==> config.mk <==
export PLATFORM = asap7
export DESIGN_NAME = fir_shared_adder_sched
export DESIGN_NICKNAME = d
export VERILOG_FILES = /design/src/rtl/fir_shared_adder_sched.sv
export SDC_FILE = /design/constraint.sdc
export NUM_CORES = 1
export LEC_CHECK = 0
export ABC_AREA = 1
export BUFFER_PORTS_ARGS = -buffer_cell BUFx2_ASAP7_75t_R
export CAP_MARGIN = 20
export CORE_MARGIN = 1.5
export CORE_UTILIZATION = 60
export CORNER = WC
export DETAILED_ROUTE_END_ITERATION = 10
export GPL_TIMING_DRIVEN = 0
export PLACE_DENSITY_LB_ADDON = 0.2
export SLEW_MARGIN = 20
export SYNTH_ARGS = -nofsm -noshare
export SYNTH_HDL_FRONTEND = slang
export SYNTH_SLANG_ARGS = --single-unit
==> constraint.sdc <==
# times in ps, capacitances in fF
create_clock -name clk -period 554 [get_ports clk]
set_input_delay 83.1 -clock clk [delete_from_list [all_inputs] [get_ports clk]]
set_output_delay 83.1 -clock clk [all_outputs]
set_load 3 [all_outputs]
==> src/rtl/fir_shared_adder_sched.sv <==
// Time-multiplexed 5-tap shift-and-add FIR controller: one external adder is
// reused across all taps, one tap per cycle, with valid/ready on both sides.
module fir_shared_adder_sched #(
  parameter int WIDTH   = 16,
  parameter int TAPS    = 5,
  parameter int SHIFT_W = 3,
  parameter logic [TAPS*SHIFT_W-1:0] SHIFTS = {3'd1, 3'd2, 3'd3, 3'd4, 3'd5}
) (
  input  logic             clk,
  input  logic             rst,
  input  logic [WIDTH-1:0] x,
  input  logic             in_valid,
  output logic             in_ready,
  output logic [WIDTH-1:0] dataout,
  output logic             out_valid,
  input  logic             out_ready,
  output logic [WIDTH-1:0] add_a,
  output logic [WIDTH-1:0] add_b,
  output logic             add_cin,
  input  logic [WIDTH-1:0] add_sum,
  output logic             busy,
  output logic [2:0]       tap_idx
);

  typedef enum logic [1:0] {IDLE, ACCUM, DONE} state_t;

  localparam logic [2:0] LAST_TAP = 3'(TAPS - 1);

  state_t           state_q;
  logic [WIDTH-1:0] acc_q;
  logic [2:0]       tap_q;
  logic [WIDTH-1:0] d_q [TAPS];

  logic [WIDTH-1:0]   term [TAPS];
  logic [SHIFT_W-1:0] shift_amt [TAPS];

  // Pre-shift every tap so the shared adder only needs a mux on operand B.
  for (genvar gi = 0; gi < TAPS; gi++) begin : g_term
    assign shift_amt[gi] = SHIFTS[gi*SHIFT_W +: SHIFT_W];
    assign term[gi]      = d_q[gi] >> shift_amt[gi];
  end

  always_ff @(posedge clk) begin
    if (rst) begin
      state_q <= IDLE;
      acc_q   <= '0;
      tap_q   <= '0;
      for (int k = 0; k < TAPS; k++) d_q[k] <= '0;
    end else begin
      case (state_q)
        IDLE: begin
          if (in_valid) begin
            d_q[0] <= x;
            for (int k = 1; k < TAPS; k++) d_q[k] <= d_q[k-1];
            acc_q   <= '0;
            tap_q   <= '0;
            state_q <= ACCUM;
          end
        end
        ACCUM: begin
          acc_q <= add_sum;
          if (tap_q == LAST_TAP) begin
            tap_q   <= '0;
            state_q <= DONE;
          end else begin
            tap_q <= tap_q + 3'd1;
          end
        end
        DONE: begin
          // Result holds in acc_q until the consumer takes it.
          if (out_ready) state_q <= IDLE;
        end
        default: state_q <= IDLE;
      endcase
    end
  end

  assign in_ready  = (state_q == IDLE);
  assign out_valid = (state_q == DONE);
  assign busy      = (state_q != IDLE);
  assign dataout   = acc_q;
  assign tap_idx   = tap_q;
  assign add_a     = (state_q == ACCUM) ? acc_q : '0;
  assign add_b     = (state_q == ACCUM) ? term[tap_q] : '0;
  assign add_cin   = 1'b0;

endmodule
After elaboration in Yosys (flattened, before gate mapping)
Memory sizes are Yosys's and may differ from the RTL's.
Cells that the tools add are included.

storage, ports and cells
  flip-flop bits (word level) = 21
  memory bits (writable) = 80
  input port bits = 36
  word-level logic and storage cells = 48
  memories = 1

memory list
  name  depth  bits a word  read ports  clocked after Yosys merged registers in  wr ports  line  RTL
  d_q   5      16           5           0                                        5         32    logic [WIDTH-1:0] d_q [TAPS];

cells by class
  add/subtract/negate cells = 1
  magnitude comparators = 1
  eq/ne operators = 6
  muxes and demuxes = 25
  bitwise operators = 6
  reductions and logical operators = 5

operator list
  cell                   count
  $mux W16               10
  $bmux W16 S3           1
  $pmux W16 S2           1
  $mux W1                6
  $mux W2                3
  $mux W3                2
  $pmux W2 S3            1
  $pmux W3 S2            1
  $or A1 B1 Y1           5
  $ge A4 B4 Y1 const B   1
  $ne A2 B2 Y1 const B   2
  $not A3 Y4             1
  $reduce_bool A2 Y1     2
  $add A3 B1 Y3 const B  1
  $eq A3 B3 Y1 const B   1
  $reduce_and A3 Y1      1
  $eq A2 B1 Y1 const B   1
  $eq A2 B2 Y1 const B   1
  $logic_not A2 Y1       1
  $ne A2 B1 Y1 const B   1
  $reduce_and A2 Y1      1

Logic depth before layout (Yosys ltp)
Gate-level depths: netlist of run 1.

  depth after elaboration = 5
  depth in mapped cells = 6
  depth with buffers taken out = 6

Least setup slack after synthesis of run 1
No wires, ideal clock.

  path kind = reg-to-output
  start = reg state_q[0]
  end = out add_a[0]
  arrival time = 315.4 ps
  required time = 470.9 ps
  path slack = 155.5 ps
  stages on the path, launching flop included = 5
  cell sequence = DFFHQNx1 > INVx1 > BUFx3 > BUFx2 > AND3x1

on the way
  longest elaborated chain between the ends = 2

RTL lines
  item                      line  RTL
  start: declaration        29    state_t state_q;
  start signal: assignment  45    state_q <= IDLE;
  start signal: assignment  57    state_q <= ACCUM;
  start signal: assignment  64    state_q <= DONE;
  $eq A2 B1 Y1              83    assign add_a = (state_q == ACCUM) ? acc_q : '0;
  $mux W16                  83
  end: declaration          17    output logic [WIDTH-1:0] add_a,

Every way passes these cells.

Worst setup path after layout of run 1
  start = reg tap_q[0] (netlist: tap_idx[0])
  end = out add_b[1]

on the way
  longest elaborated chain between the ends = 5

RTL lines
  item                                          line  RTL
  start: declaration                            31    logic [2:0] tap_q;
  start signal: assignment                      66    tap_q <= tap_q + 3'd1;
  $not A3 Y4 (implied by the code)              84    assign add_b = (state_q == ACCUM) ? term[tap_q] : '0;
  $bmux W16 S3                                  84
  $mux W16 (implied by the code) (2 in series)  84
  $mux W16                                      84
  end: declaration                              18    output logic [WIDTH-1:0] add_b,

Every way passes these cells. The select of a mux whose other input is x is not followed.

==> results of run 1 <==
==> registers in the layout (all words and copies together) (netlist names) <==
signal and flops:
dataout 16, state_q 2, d_q 75, tap_idx 3
==> timing repair <==
action / in CTS / in global routing
hold buffers: 16 / 0
setup endpoints to repair: 24 / 24
setup buffers: 4 / 10
cloned: 0 / 1
hold endpoints to repair: 18 / 0
gates resized for setup: 10 / 11
pin swaps: 2 / 4
==> stage by stage <==
step | hold slack (ps) | instances | utilization [%]
6_report | 14.28 | 666 | 73.33
3_5_place_dp | 77.59 | 619 | 69.34
4_1_cts | 13.62 | 655 | 72.38
2_1_floorplan | 74.42 | 456 | -
3_3_place_gp | 77.70 | 619 | 69.34
5_1_grt | 2.976 | 666 | 73.33
==> per-layer routing <==
layer,vias to the layer above,global-route usage (%)
M4,44,3.141
M7,-,0
M6,0,0
M2,2457,20.63
M1,1805,-
M5,0,3.047
M3,280,19.08
==> cell usage in the layout (no fill, tap or decap), types with 4 or more instances in the layout <==
cell,synthesis,layout
OR3x1_ASAP7_75t_R,6,6
BUFx6f_ASAP7_75t_R,8,12
NOR2x1_ASAP7_75t_R,26,24
INVx2_ASAP7_75t_R,4,4
OAI22x1_ASAP7_75t_R,75,75
AOI22x1_ASAP7_75t_R,11,11
DFFHQNx1_ASAP7_75t_R,96,96
INVx1_ASAP7_75t_R,56,53
INVx3_ASAP7_75t_R,0,4
AOI21x1_ASAP7_75t_R,29,29
AND3x1_ASAP7_75t_R,36,36
NAND2x1_ASAP7_75t_R,14,14
BUFx3_ASAP7_75t_R,4,6
BUFx12f_ASAP7_75t_R,6,6
AO21x1_ASAP7_75t_R,17,17
BUFx2_ASAP7_75t_R,14,138
AND2x2_ASAP7_75t_R,32,32
==> worst min-delay path by stage <==
stage,from,slack (ps),endpoint
finish,rst,14,tap_idx[1]$_SDFFE_PP0P_
global route,x[8],3,d_q[0][8]$_SDFFCE_PN0P_
CTS,x[3],14,d_q[0][3]$_SDFFCE_PN0P_
detailed placement,d_q[0][77]$_SDFFCE_PN0P_,78,d_q[0][77]$_SDFFCE_PN0P_
global placement,d_q[0][66]$_SDFFCE_PN0P_,78,d_q[0][66]$_SDFFCE_PN0P_
floorplan,rst,74,tap_idx[0]$_SDFFE_PP0P_
==> power breakdown <==
| part | switching [mW] | leakage, nW | internal [mW] |
|---|---|---|---|
| Combinational | 0.0322 | 747 | 0.0251 |
| Sequential | 0.00467 | 247 | 0.167 |
| Clock | 0.0537 | 24.0 | 0.0312 |
| Total | 0.0906 | 1020 | 0.224 |
==> worst register-to-register path, stage by stage, from the launching register on <==
cell	delay (ps)
DFFHQNx1_ASAP7_75t_R	113
BUFx2_ASAP7_75t_R	41
BUFx2_ASAP7_75t_R	29
AO21x1_ASAP7_75t_R	28
BUFx2_ASAP7_75t_R	45
BUFx2_ASAP7_75t_R	62
AO21x1_ASAP7_75t_R	36
AND2x2_ASAP7_75t_R	29
==> synthesized netlist by cell type (2+ instances only) <==
library cell,instances
NAND2x1_ASAP7_75t_R,14
NOR2x1_ASAP7_75t_R,26
BUFx2_ASAP7_75t_R,14
INVx2_ASAP7_75t_R,4
INVx1_ASAP7_75t_R,56
DFFHQNx1_ASAP7_75t_R,96
AO21x1_ASAP7_75t_R,17
OAI21x1_ASAP7_75t_R,3
BUFx4f_ASAP7_75t_R,4
BUFx6f_ASAP7_75t_R,8
AOI21x1_ASAP7_75t_R,29
AND2x2_ASAP7_75t_R,32
OR3x1_ASAP7_75t_R,6
AOI211x1_ASAP7_75t_R,3
AOI22x1_ASAP7_75t_R,11
BUFx12f_ASAP7_75t_R,6
OAI22x1_ASAP7_75t_R,75
BUFx3_ASAP7_75t_R,4
OA21x2_ASAP7_75t_R,2
AND3x1_ASAP7_75t_R,36
==> kinds of logic (layout without fill, tap and decap cells) <==
kind of cell              after synthesis  count (layout)  share of synthesized area [%]
AOI/OAI and AO/OA                     142             142                          28.89
and+or+nand+nor                       119             119                          16.69
DFF                                    96              96                          42.96
other                                   1               2                        0.06713
xor gates and xnor gates                1               1                         0.2461
buffers and inverters                  96             230                          11.14
==> area by class of cell <==
type | count | area (um^2)
timing repair buffer | 118 | 8.617
inverter | 60 | 2.799
sequential | 96 | 27.99
fill | 508 | 28.37
tap | 76 | 2.216
clock buffer | 13 | 1.254
multi-input combinational | 262 | 29.98
clock inverter | 3 | 0.2624
buffer | 36 | 4.797
tie | 2 | 0.08748
==> metrics.md, run 1 <==
| Metric | Value |
|---|---|
| Die Outline Area | ~180 um^2 |
| Most used DFF post-synth | DFFHQNx1_ASAP7_75t_R |
| Most used cell, CP | BUFx6f_ASAP7_75t_R |
| Clock H-tree levels | 3 |
| Post-route DRC | 0 |
| Detailed-route via count | 4586 |
| Layout overhead on the synthesized area | 19.71% |
| Total routed wire length on the M2 layer | 544 um |
| Crit share post-route | 95.52% |
| Final worst path period need | between 500 and 600 ps |
| Cell count of the worst hold path | 3 |
| Number of storage elements in the synthesis netlist | 96 |
| Max_slew headroom | 67.26% |
| Total power density per cell area | 4040 nW/um^2 |
| Fraction of post-synthesis cell area in the top cell type by area | 42.96% |
| Worst path depth | 7 |
| Count of unique library cells instantiated by Yosys | 29 |
| Stage delay of the slowest cell on the critical path | approximately 100 ps |
| Leading cell types by total area after synthesis | DFFHQNx1_ASAP7_75t_R, OAI22x1_ASAP7_75t_R, AOI21x1_ASAP7_75t_R |
| Global placer's final weighted congestion | between 0.5 and 0.6 |
| Maximum fanout along the worst path | 10 |
| Upper clock frequency limit | approximately 1.9 GHz |
| M4 wirelength from detailed routing | 139 um |
| Setup clock skew after layout | 11.40 ps |
| Unrepaired setup endpoints after global routing | false |
| Final setup fails | 0 |
| CP arrival | around 450 ps |
| Capture point of the worst reg-to-reg path | dataout[14]$_SDFFE_PP0P_ |
| Rows | 38 |
| Number of buffers added by the clock tree synthesis step | 9 |
| Worst hold path type | in2reg |
| Buffers from clock root to sink, at most | 2 |
| Number of detailed-route iterations in the first pass | 4 |
| Global-route usage over all layers | 9.417% |
| Layout net count | around 620 |
| Routed M3 length | ~680 um |
| Total chip power | around 0.32 mW |
| Clk pin slew, worst setup/hold paths | 70 ps |
| Sequential cell area fraction in the yosys report | 42.96% |
| Height of the chip | 13.42 um |
| Max VDD drop | 1.884 mV |
| GRT overflow | 0 |
| Combined area of all synthesized cells | roughly 65 um^2 |
| Antenna violation net count after detailed routing | 0 |
| Cell count after synthesis | around 460 |
| Hold violation total from the final report | 0 |
| Starting utilization of the core area | about three fifths |
| Worst path slowest cell | DFFHQNx1_ASAP7_75t_R |
| Type of element launching the critical path | register |
| Placed Instance Area | 73.76 um^2 |
| Final setup slack of the worst path | 24.83 ps |
| Clock sinks | 96 |
| Boundary Pins | 91 |
| Wirelength per Cell | 2.122 um |
| Slew of the pin with the lowest slew margin | approximately 100 ps |
| Library cell occupying the most area in the post-synthesis netlist | DFFHQNx1_ASAP7_75t_R |
| Crit-path leading delay family | buffers and inverters |
| Inserted Diodes | 0 |
| Via count of the first global-routing pass | about 4300 |
| Post-route standard cell area excluding fillers | roughly 80 um^2 |
| Proportion of register bits with asynchronous set or reset after synthesis | 0% |
| Required arrival time at the worst endpoint | 471 ps |
| Run status | completed |
| Total detailed-routing wirelength | about 1.4 mm |
| Worst r2r path cells | 7 |
| Source-to-sink clock delay at the later pin of the worst-skew pair | around 110 ps |
| Minimum setup slack after placement | 95.82 ps |
| End point of the critical path | add_b[1] |
| Synthesized area per cell | roughly 0.14 um^2 |
| Sum of negative setup slack | 0 ps |
| Cells along the critical path | BUFx6f, NAND2x2, NOR2x2, BUFx6f, AOI22x1, AOI21x1, BUFx2 |
| Startpoint-to-endpoint class of the critical path | reg2out |
| Routed via count divided by cell count | about 6.9 |
| Category of the worst setup path capture point | output pin |
| Overall die width | 13.42 um |
| Max Cap Violations | 0 |
| Launching point of the worst reg2reg path | state_q[0]$_SDFFE_PP0P_ |
| Fraction of layout cells with a size suffix above 1 | 37.12% |
| Total leakage power | 1018 nW |
| Combined buffer and inverter count along the critical path | 3 |
| Core Footprint | approximately 110 um^2 |
| Clock tree from TritonCTS | built |
| Root cell of the clock tree | BUFx2_ASAP7_75t_R |
| Pin count of the biggest net entering global routing | 16 |
| First-pass GRT wire length | 2.169 mm |
| Top sig layer | M5 |
| Source of the critical timing path | tap_idx[0]$_SDFFE_PP0P_ |
| Worst reg-to-reg setup slack | 148 ps |
| Number of input and output port buffers inserted | 87 |
| Post-detail-place hpwl | approximately 1.0 mm |
| Number of warnings printed during yosys synthesis | 1 |
| Number of max-slew violations in the final report | 0 |
| DR iter-0 viols | 65 |
(Power assumes the default switching activity.)
==> run 2: changes to the inputs <==
==> constraint.sdc (replaced) <==
# times in ps, capacitances in fF
create_clock -name clk -period 554 [get_ports clk]
set_input_delay 83.1 -clock clk [delete_from_list [all_inputs] [get_ports clk]]
set_output_delay 83.1 -clock clk [all_outputs]
set_load 5 [all_outputs]
==> run 2 against run 1 <==
Effect of this change:
- non-clock buffer count fell by 2
- critical path depth did not move
- register-to-register slack improved by 11 ps
- critical endpoint is now add_b[0]
- utilization barely moved
- worst hold slack got worse by 1.4 ps
==> metrics.md, run 2 (synthesis gave the netlist of run 1 again) <==
| Metric | Value |
|---|---|
| Max_slew headroom | 67.52% (was 67.26%) |
| Filler instances | 503 (was 508) |
| Clock H-tree levels | 3 (unchanged) |
| Maximum fanout along the worst path | 9 (was 10) |
| Post-detail-place hpwl | 1.020 mm (unchanged) |
| Layout net count | 619 (was 621) |
| Starting utilization of the core area | 61.25% (unchanged) |
| Pin count of the biggest net entering global routing | 16 (unchanged) |
| Number of detailed-route iterations in the first pass | 4 (unchanged) |
| Type of element launching the critical path | register (unchanged) |
| Root cell of the clock tree | BUFx2_ASAP7_75t_R (unchanged) |
| Run status | completed (unchanged) |
| Total detailed-routing wirelength | 1.408 mm (was 1.413 mm) |
| Worst hold path type | in2reg (unchanged) |
| Global-route usage over all layers | 9.444% (was 9.417%) |
| Multi-input gate area in the final layout | 29.98 um^2 (unchanged) |
| Hold path endpoint | tap_idx[1]$_SDFFE_PP0P_ (unchanged) |
| Internal power component | 0.2237 mW (was 0.2235 mW) |
| Final setup slack of the worst path | 23.06 ps (was 24.83 ps) |
| Clock share of power | 26.8% (was 27.0%) |
| Minimum setup slack after placement | 90.29 ps (was 95.82 ps) |
| Total power density per cell area | 4074 nW/um^2 (was 4040 nW/um^2) |
| First-pass GRT wire length | 2.175 mm (was 2.169 mm) |
| Worst reg-to-reg setup slack | 158 ps (was 148 ps) |
| Slew of the pin with the lowest slew margin | 103.9 ps (was 104.8 ps) |
| Max FFs per register | 75 (unchanged) |
| Rows | 38 (unchanged) |
| Buffers from clock root to sink, at most | 2 (unchanged) |
| Via count of the first global-routing pass | 4281 (was 4274) |
| Startpoint-to-endpoint class of the critical path | reg2out (unchanged) |
| Clock sinks | 96 (unchanged) |
| Cell count of the worst hold path | 3 (unchanged) |
| Clk pin slew, worst setup/hold paths | 72 ps (was 70 ps) |
| Number of input and output port buffers inserted | 87 (unchanged) |
| Total chip power | 0.3177 mW (was 0.3151 mW) |
| Worst path slowest cell | DFFHQNx1_ASAP7_75t_R (unchanged) |
| CP arrival | 448 ps (was 446 ps) |
| Required arrival time at the worst endpoint | 471 ps (about the same) |
| Worst r2r path cells | 7 (unchanged) |
| Leading cell types in the layout, fill and taps excluded | BUFx2_ASAP7_75t_R, DFFHQNx1_ASAP7_75t_R, OAI22x1_ASAP7_75t_R (unchanged) |
| Switching part of the total | 29.29% (was 28.75%) |
| Max VDD drop | 1.910 mV (was 1.884 mV) |
| Antenna violation net count after detailed routing | 0 (unchanged) |
| Share of total power in combinational logic | 19.1% (was 18.4%) |
| Die Outline Area | 180.1 um^2 (unchanged) |
| Total leakage power | 1023 nW (was 1018 nW) |
| Routed via count divided by cell count | 6.904 (was 6.886) |
| Origin of the worst min-delay path | rst (unchanged) |
| Source of the critical timing path | tap_idx[0]$_SDFFE_PP0P_ (unchanged) |
| Inserted Diodes | 0 (unchanged) |
| Overall die width | 13.42 um (unchanged) |
| Crit share post-route | 95.84% (was 95.52%) |
| Stage delay of the slowest cell on the critical path | 94 ps (was 100 ps) |
| GRT overflow | 0 (unchanged) |
| P_sw | 0.09305 mW (was 0.09059 mW) |
| Fraction of layout cells with a size suffix above 1 | 36.90% (was 37.12%) |
| Wirelength per Cell | 2.120 um (was 2.122 um) |
| Most used cell, CP | AOI21x1_ASAP7_75t_R (was BUFx6f_ASAP7_75t_R) |
| Launching point of the worst reg2reg path | state_q[0]$_SDFFE_PP0P_ (unchanged) |
| Capture point of the worst reg-to-reg path | d_q[0][33]$_SDFFCE_PN0P_ (was dataout[14]$_SDFFE_PP0P_) |
| Category of the worst setup path capture point | output pin (unchanged) |
| Cells along the critical path | BUFx6f, INVx4, NAND3x2, NOR2x1, AOI21x1, AOI21x1, BUFx2 (was BUFx6f, NAND2x2, NOR2x2, BUFx6f, AOI22x1, AOI21x1, BUFx2) |
| Boundary Pins | 91 (unchanged) |
| Upper clock frequency limit | 1.883 GHz (was 1.890 GHz) |
| Detailed-route via count | 4584 (was 4586) |
| Height of the chip | 13.42 um (unchanged) |
| DR iter-0 viols | 76 (was 65) |
| Global placer's final weighted congestion | 0.5357 (unchanged) |
| Layout overhead on the synthesized area | 19.69% (was 19.71%) |
| Final worst path period need | 530.9 ps (was 529.2 ps) |
| Top reg by flops | d_q (unchanged) |
| Sequential cell area | 27.99 um^2 (unchanged) |
| Core Footprint | 106.4 um^2 (unchanged) |
| Share of power burned in registers | 54.2% (was 54.6%) |
| Source-to-sink clock delay at the later pin of the worst-skew pair | 107 ps (was 108 ps) |
| Post-route DRC | 0 (unchanged) |
| Number of max-slew violations in the final report | 0 (unchanged) |
| Clock tree from TritonCTS | built (unchanged) |
| Max Cap Violations | 0 (unchanged) |
| Number of buffers added by the clock tree synthesis step | 9 (unchanged) |
| Final setup fails | 0 (unchanged) |
| Hold violation total from the final report | 0 (unchanged) |
| Most common cell after layout, fill and taps aside | BUFx2_ASAP7_75t_R (unchanged) |
| Setup clock skew after layout | 11.22 ps (was 11.40 ps) |
run 2: per-layer routing:
layer	global-route usage (%)	vias up	routed length, um
M1	-	1801	-
M2	20.67	2437	536
M3	19.16	299	681
M4	3.141	47	145
M5	3.047	0	44
M6	0	0	0
M7	0	-	0
run 2: cell type report:
cell class	count	area share [%]
Tie cell	2	0.1122
Inverter	60	3.589
Buffer	36	6.207
Sequential cell	96	35.89
Clock buffer	13	1.608
Timing Repair Buffer	116	10.97
Tap cell	76	2.842
Multi-Input combinational cell	262	38.44
Clock inverter	3	0.3365
run 2: worst max-delay path: cells and delay by family, from the launching register on:
kind / cells / cell delay, ps
DFF: 1 / 94
buffers and inverters: 3 / 107
and+or+nand+nor: 2 / 90
AOI/OAI and AO/OA: 2 / 44
run 2: worst max path at each step:
stage / cells past startpoint / end / slack, ps
after CTS: 7 / add_b[9] / 3
after global routing: 7 / add_b[9] / -0.2
after floorplan: 4 / add_a[0] / 142
after global placement: 7 / add_b[2] / 93
final: 7 / add_b[0] / 23
after detailed placement: 7 / add_b[2] / 90
run 2: repair_timing:
action	CTS	global route
pin swaps	3	4
gates cloned	0	0
hold buffers	16	0
setup buffers	5	8
endpoints found under the setup margin	24	29
resized for setup	11	15
hold endpoints to repair	18	0
run 2: stage by stage:
stage	area, um^2	hold slack (ps)	util [%]	std cells	TNS (ps)
5_1_grt	77.99	2.976	73.31	664	-0.1573
3_5_place_dp	73.76	77.59	69.34	619	0
6_report	77.99	12.90	73.31	664	0
2_1_floorplan	65.20	74.42	-	456	0
4_1_cts	77.11	13.62	72.49	656	0
3_3_place_gp	73.76	77.70	69.34	619	0
run 2: power by group through the flow:
stage | Combinational [mW] | Sequential, mW | Clock [mW]
after global placement | 0.0555 | 0.179 | 0
after floorplan | 0.0444 | 0.178 | 0
after CTS | 0.0593 | 0.172 | 0.0849
after detailed placement | 0.0560 | 0.179 | 0
final | 0.0605 | 0.172 | 0.0851
after global routing | 0.0630 | 0.173 | 0.0908
==> run 3: changes to the inputs <==
--- a/config.mk
+++ b/config.mk
@@ -5,13 +5,12 @@
 export SDC_FILE = /design/constraint.sdc
 export NUM_CORES = 1
 export LEC_CHECK = 0
-export ABC_AREA = 1
-export BUFFER_PORTS_ARGS = -buffer_cell BUFx2_ASAP7_75t_R
 export CAP_MARGIN = 20
 export CORE_MARGIN = 1.5
 export CORE_UTILIZATION = 60
 export CORNER = WC
 export DETAILED_ROUTE_END_ITERATION = 10
+export DONT_BUFFER_PORTS = 1
 export GPL_TIMING_DRIVEN = 0
 export PLACE_DENSITY_LB_ADDON = 0.2
 export SLEW_MARGIN = 20
==> run 3 against run 2 <==
Effect of this change:
- register-to-register slack worse by 40 ps
- sequential share of layout area increased by 3.1 points
- setup slack got worse by 5.5 ps
- fmax fell by 1.0%
- critical path type unchanged
- largest cell class is now sequential cells
- highest routed layer unchanged
==> metrics.md, run 3 <==
| Metric | Value |
|---|---|
| First-pass GRT wire length | 2.107 mm (was 2.175 mm) |
| Run status | completed (unchanged) |
| Maximum fanout along the worst path | 11 (was 9) |
| Stage delay of the slowest cell on the critical path | 98 ps (was 94 ps) |
| Clk pin slew, worst setup/hold paths | 78 ps (was 72 ps) |
| Post-route DRC | 0 (unchanged) |
| Synthesized area per cell | 0.1397 um^2 (was 0.1432 um^2) |
| Combinational family with the most area after synthesis | compound AO/OA/AOI/OAI gates (unchanged) |
| Via count of the first global-routing pass | 4093 (was 4281) |
| Leading cell types in the layout, fill and taps excluded | DFFHQNx1_ASAP7_75t_R, BUFx2_ASAP7_75t_R, OAI22x1_ASAP7_75t_R (was BUFx2_ASAP7_75t_R, DFFHQNx1_ASAP7_75t_R, OAI22x1_ASAP7_75t_R) |
| Routed via count divided by cell count | 7.449 (was 6.904) |
| Die Outline Area | 173.7 um^2 (was 180.1 um^2) |
| Buffers from clock root to sink, at most | 2 (unchanged) |
| Starting utilization of the core area | 61.31% (was 61.25%) |
| Hold violation total from the final report | 0 (unchanged) |
| Count of unique library cells instantiated by Yosys | 30 (was 29) |
| Simple-gate share of the synthesized area | 15.22% (was 16.69%) |
| Number of max-slew violations in the final report | 0 (unchanged) |
| Worst hold path type | in2reg (unchanged) |
| Final worst path period need | 536.5 ps (was 530.9 ps) |
| Area fraction in compound gates after synthesis | 28.09% (was 28.89%) |
| Antenna violation net count after detailed routing | 0 (unchanged) |
| Cell count after synthesis | 445 (was 455) |
| Clock H-tree levels | 3 (unchanged) |
| Height of the chip | 13.18 um (was 13.42 um) |
| Leading cell types by total area after synthesis | DFFHQNx1_ASAP7_75t_R, OAI22x1_ASAP7_75t_R, INVx1_ASAP7_75t_R (was DFFHQNx1_ASAP7_75t_R, OAI22x1_ASAP7_75t_R, AOI21x1_ASAP7_75t_R) |
| Number of buffers added by the clock tree synthesis step | 9 (unchanged) |
| Post-route standard cell area excluding fillers | 71.73 um^2 (was 77.99 um^2) |
| Number of warnings printed during yosys synthesis | 1 (unchanged) |
| Total power density per cell area | 4661 nW/um^2 (was 4074 nW/um^2) |
| Total chip power | 0.3343 mW (was 0.3177 mW) |
| Placed Instance Area | 64.39 um^2 (was 73.76 um^2) |
| Number of detailed-route iterations in the first pass | 2 (was 4) |
| Boundary Pins | 91 (unchanged) |
| Category of the worst setup path capture point | output pin (unchanged) |
| Layout overhead on the synthesized area | 15.36% (was 19.69%) |
| Fraction of layout cells with a size suffix above 1 | 35.14% (was 36.90%) |
| Global-route usage over all layers | 9.522% (was 9.444%) |
| Post-detail-place hpwl | 930.5 um (was 1.020 mm) |
| Pin count of the biggest net entering global routing | 18 (was 16) |
| Worst path slowest cell | DFFHQNx1_ASAP7_75t_R (unchanged) |
| Number of storage elements in the synthesis netlist | 96 (unchanged) |
| Root cell of the clock tree | BUFx2_ASAP7_75t_R (unchanged) |
| Total detailed-routing wirelength | 1.378 mm (was 1.408 mm) |
| Final setup fails | 0 (unchanged) |
| Most used DFF post-synth | DFFHQNx1_ASAP7_75t_R (unchanged) |
| Adder-cell share of the synthesized area | 0% (unchanged) |
| CP arrival | 453 ps (was 448 ps) |
| Leading cell type by number of instances after synthesis | DFFHQNx1_ASAP7_75t_R (unchanged) |
| Most frequent cells after synthesis | DFFHQNx1_ASAP7_75t_R, OAI22x1_ASAP7_75t_R, INVx1_ASAP7_75t_R (unchanged) |
| Fraction of synthesized cell area in xor and xnor cells | 0% (was 0.2461%) |
| Startpoint-to-endpoint class of the critical path | reg2out (unchanged) |
| Global placer's final weighted congestion | 0.5606 (was 0.5357) |
| Max VDD drop | 2.286 mV (was 1.910 mV) |
| Combined area of all synthesized cells | 62.18 um^2 (was 65.16 um^2) |
| Clock sinks | 96 (unchanged) |
| Setup clock skew after layout | 12.00 ps (was 11.22 ps) |
| Sequential cell area fraction in the yosys report | 45.02% (was 42.96%) |
| Top reg by flops | d_q (unchanged) |
| Overall die width | 13.18 um (was 13.42 um) |
| Required arrival time at the worst endpoint | 471 ps (about the same) |
| Most common cell after layout, fill and taps aside | DFFHQNx1_ASAP7_75t_R (was BUFx2_ASAP7_75t_R) |
| Detailed-route via count | 4410 (was 4584) |
| Cell count of the worst hold path | 3 (unchanged) |
| Library cell occupying the most area in the post-synthesis netlist | DFFHQNx1_ASAP7_75t_R (unchanged) |
| Slew of the pin with the lowest slew margin | 102.1 ps (was 103.9 ps) |
| Layout net count | 549 (was 619) |
| Max Cap Violations | 0 (unchanged) |
| Proportion of register bits with asynchronous set or reset after synthesis | 0% (unchanged) |
| Wirelength per Cell | 2.328 um (was 2.120 um) |
| Max_slew headroom | 68.08% (was 67.52%) |
| Unrepaired setup endpoints after global routing | true |
| Core Footprint | 101.4 um^2 (was 106.4 um^2) |
| Max FFs per register | 75 (unchanged) |
| Source-to-sink clock delay at the later pin of the worst-skew pair | 110 ps (was 107 ps) |
| Total leakage power | 905.0 nW (was 1023 nW) |
| Upper clock frequency limit | 1.864 GHz (was 1.883 GHz) |
| DR iter-0 viols | 77 (was 76) |
| GRT overflow | 0 (unchanged) |
| Number of input and output port buffers inserted | 0 (was 87) |
| Inserted Diodes | 0 (unchanged) |
| Clock tree from TritonCTS | built (unchanged) |
| Rows | 37 (was 38) |
| Type of element launching the critical path | register (unchanged) |
| Fraction of post-synthesis cell area in the top cell type by area | 45.02% (was 42.96%) |
| Cells along the critical path | INVx1, BUFx6f, AND4x2, OA211x2, OR3x2 (was BUFx6f, INVx4, NAND3x2, NOR2x1, AOI21x1, AOI21x1, BUFx2) |
| Worst r2r path cells | 7 (unchanged) |
| Crit share post-route | 96.84% (was 95.84%) |
## run 3: cell type report
class	count	area [um^2]
buffer	43	4.549
clock buffer	12	1.968
clock inverter	4	0.4228
fill	500	29.68
inverter	69	3.076
multi-input combinational	237	27.47
sequential	96	27.99
tap	74	2.158
tie	2	0.08748
timing repair buffer	55	4.010
## run 3: through the flow
| stage | setup WS, ps | util [%] | hold WS [ps] | TNS (ps) | instances |
|---|---|---|---|---|---|
| after floorplan | 133.7 | - | 73.16 | 0 | 446 |
| after global placement | 88.82 | 63.48 | 76.28 | 0 | 520 |
| after detailed placement | 84.74 | 63.48 | 76.98 | 0 | 520 |
| after CTS | 2.611 | 69.90 | 6.662 | 0 | 586 |
| after global routing | -1.750 | 70.73 | 0.1977 | -5.167 | 592 |
| final | 17.53 | 70.73 | 8.694 | 0 | 592 |
## run 3: routing by layer
metal	GRT usage, %	wire [um]
M6	0	0
M5	3.016	64
M7	0	0
M3	19.18	675
M2	20.14	506
M4	4.122	131
## run 3: critical path: cells and delay by family (launching register included)
family / cells / cell delay, ps
buf+inv: 2 / 65
flops: 1 / 98
simple gates: 2 / 116
compound gates: 1 / 59
## run 3: worst paths after layout
kind,from,end,slack [ps]
worst max-delay path,tap_idx[0]$_SDFFE_PP0P_,add_b[1],18
worst min register to register,d_q[0][14]$_SDFFCE_PN0P_,d_q[0][30]$_SDFFCE_PN0P_,68
worst min-delay path,rst,tap_idx[2]$_SDFFE_PP0P_,9
worst max register to register,state_q[1]$_SDFFE_PP0P_,d_q[0][12]$_SDFFCE_PN0P_,118
## run 3: cell families (layout without fill, tap and decap cells)
group	after synthesis	in the layout
buffers and inverters	112	183
flip-flops	96	96
other	1	2
AO/OA/AOI/OAI	131	131
AND/OR/NAND/NOR	105	106
## run 3: power breakdown
| group | internal (mW) | switching, mW |
|---|---|---|
| Combinational | 0.0175 | 0.0269 |
| Sequential | 0.166 | 0.00377 |
| Clock | 0.0598 | 0.0591 |
| Total | 0.244 | 0.0897 |
## run 3: timing repair
item,4_1_cts,5_1_grt
gates cloned,1,0
hold endpoints to repair,33,6
pin swaps,2,8
setup buffers,1,0
hold buffers,48,6
resized for setup,18,19
setup endpoints to repair,15,14
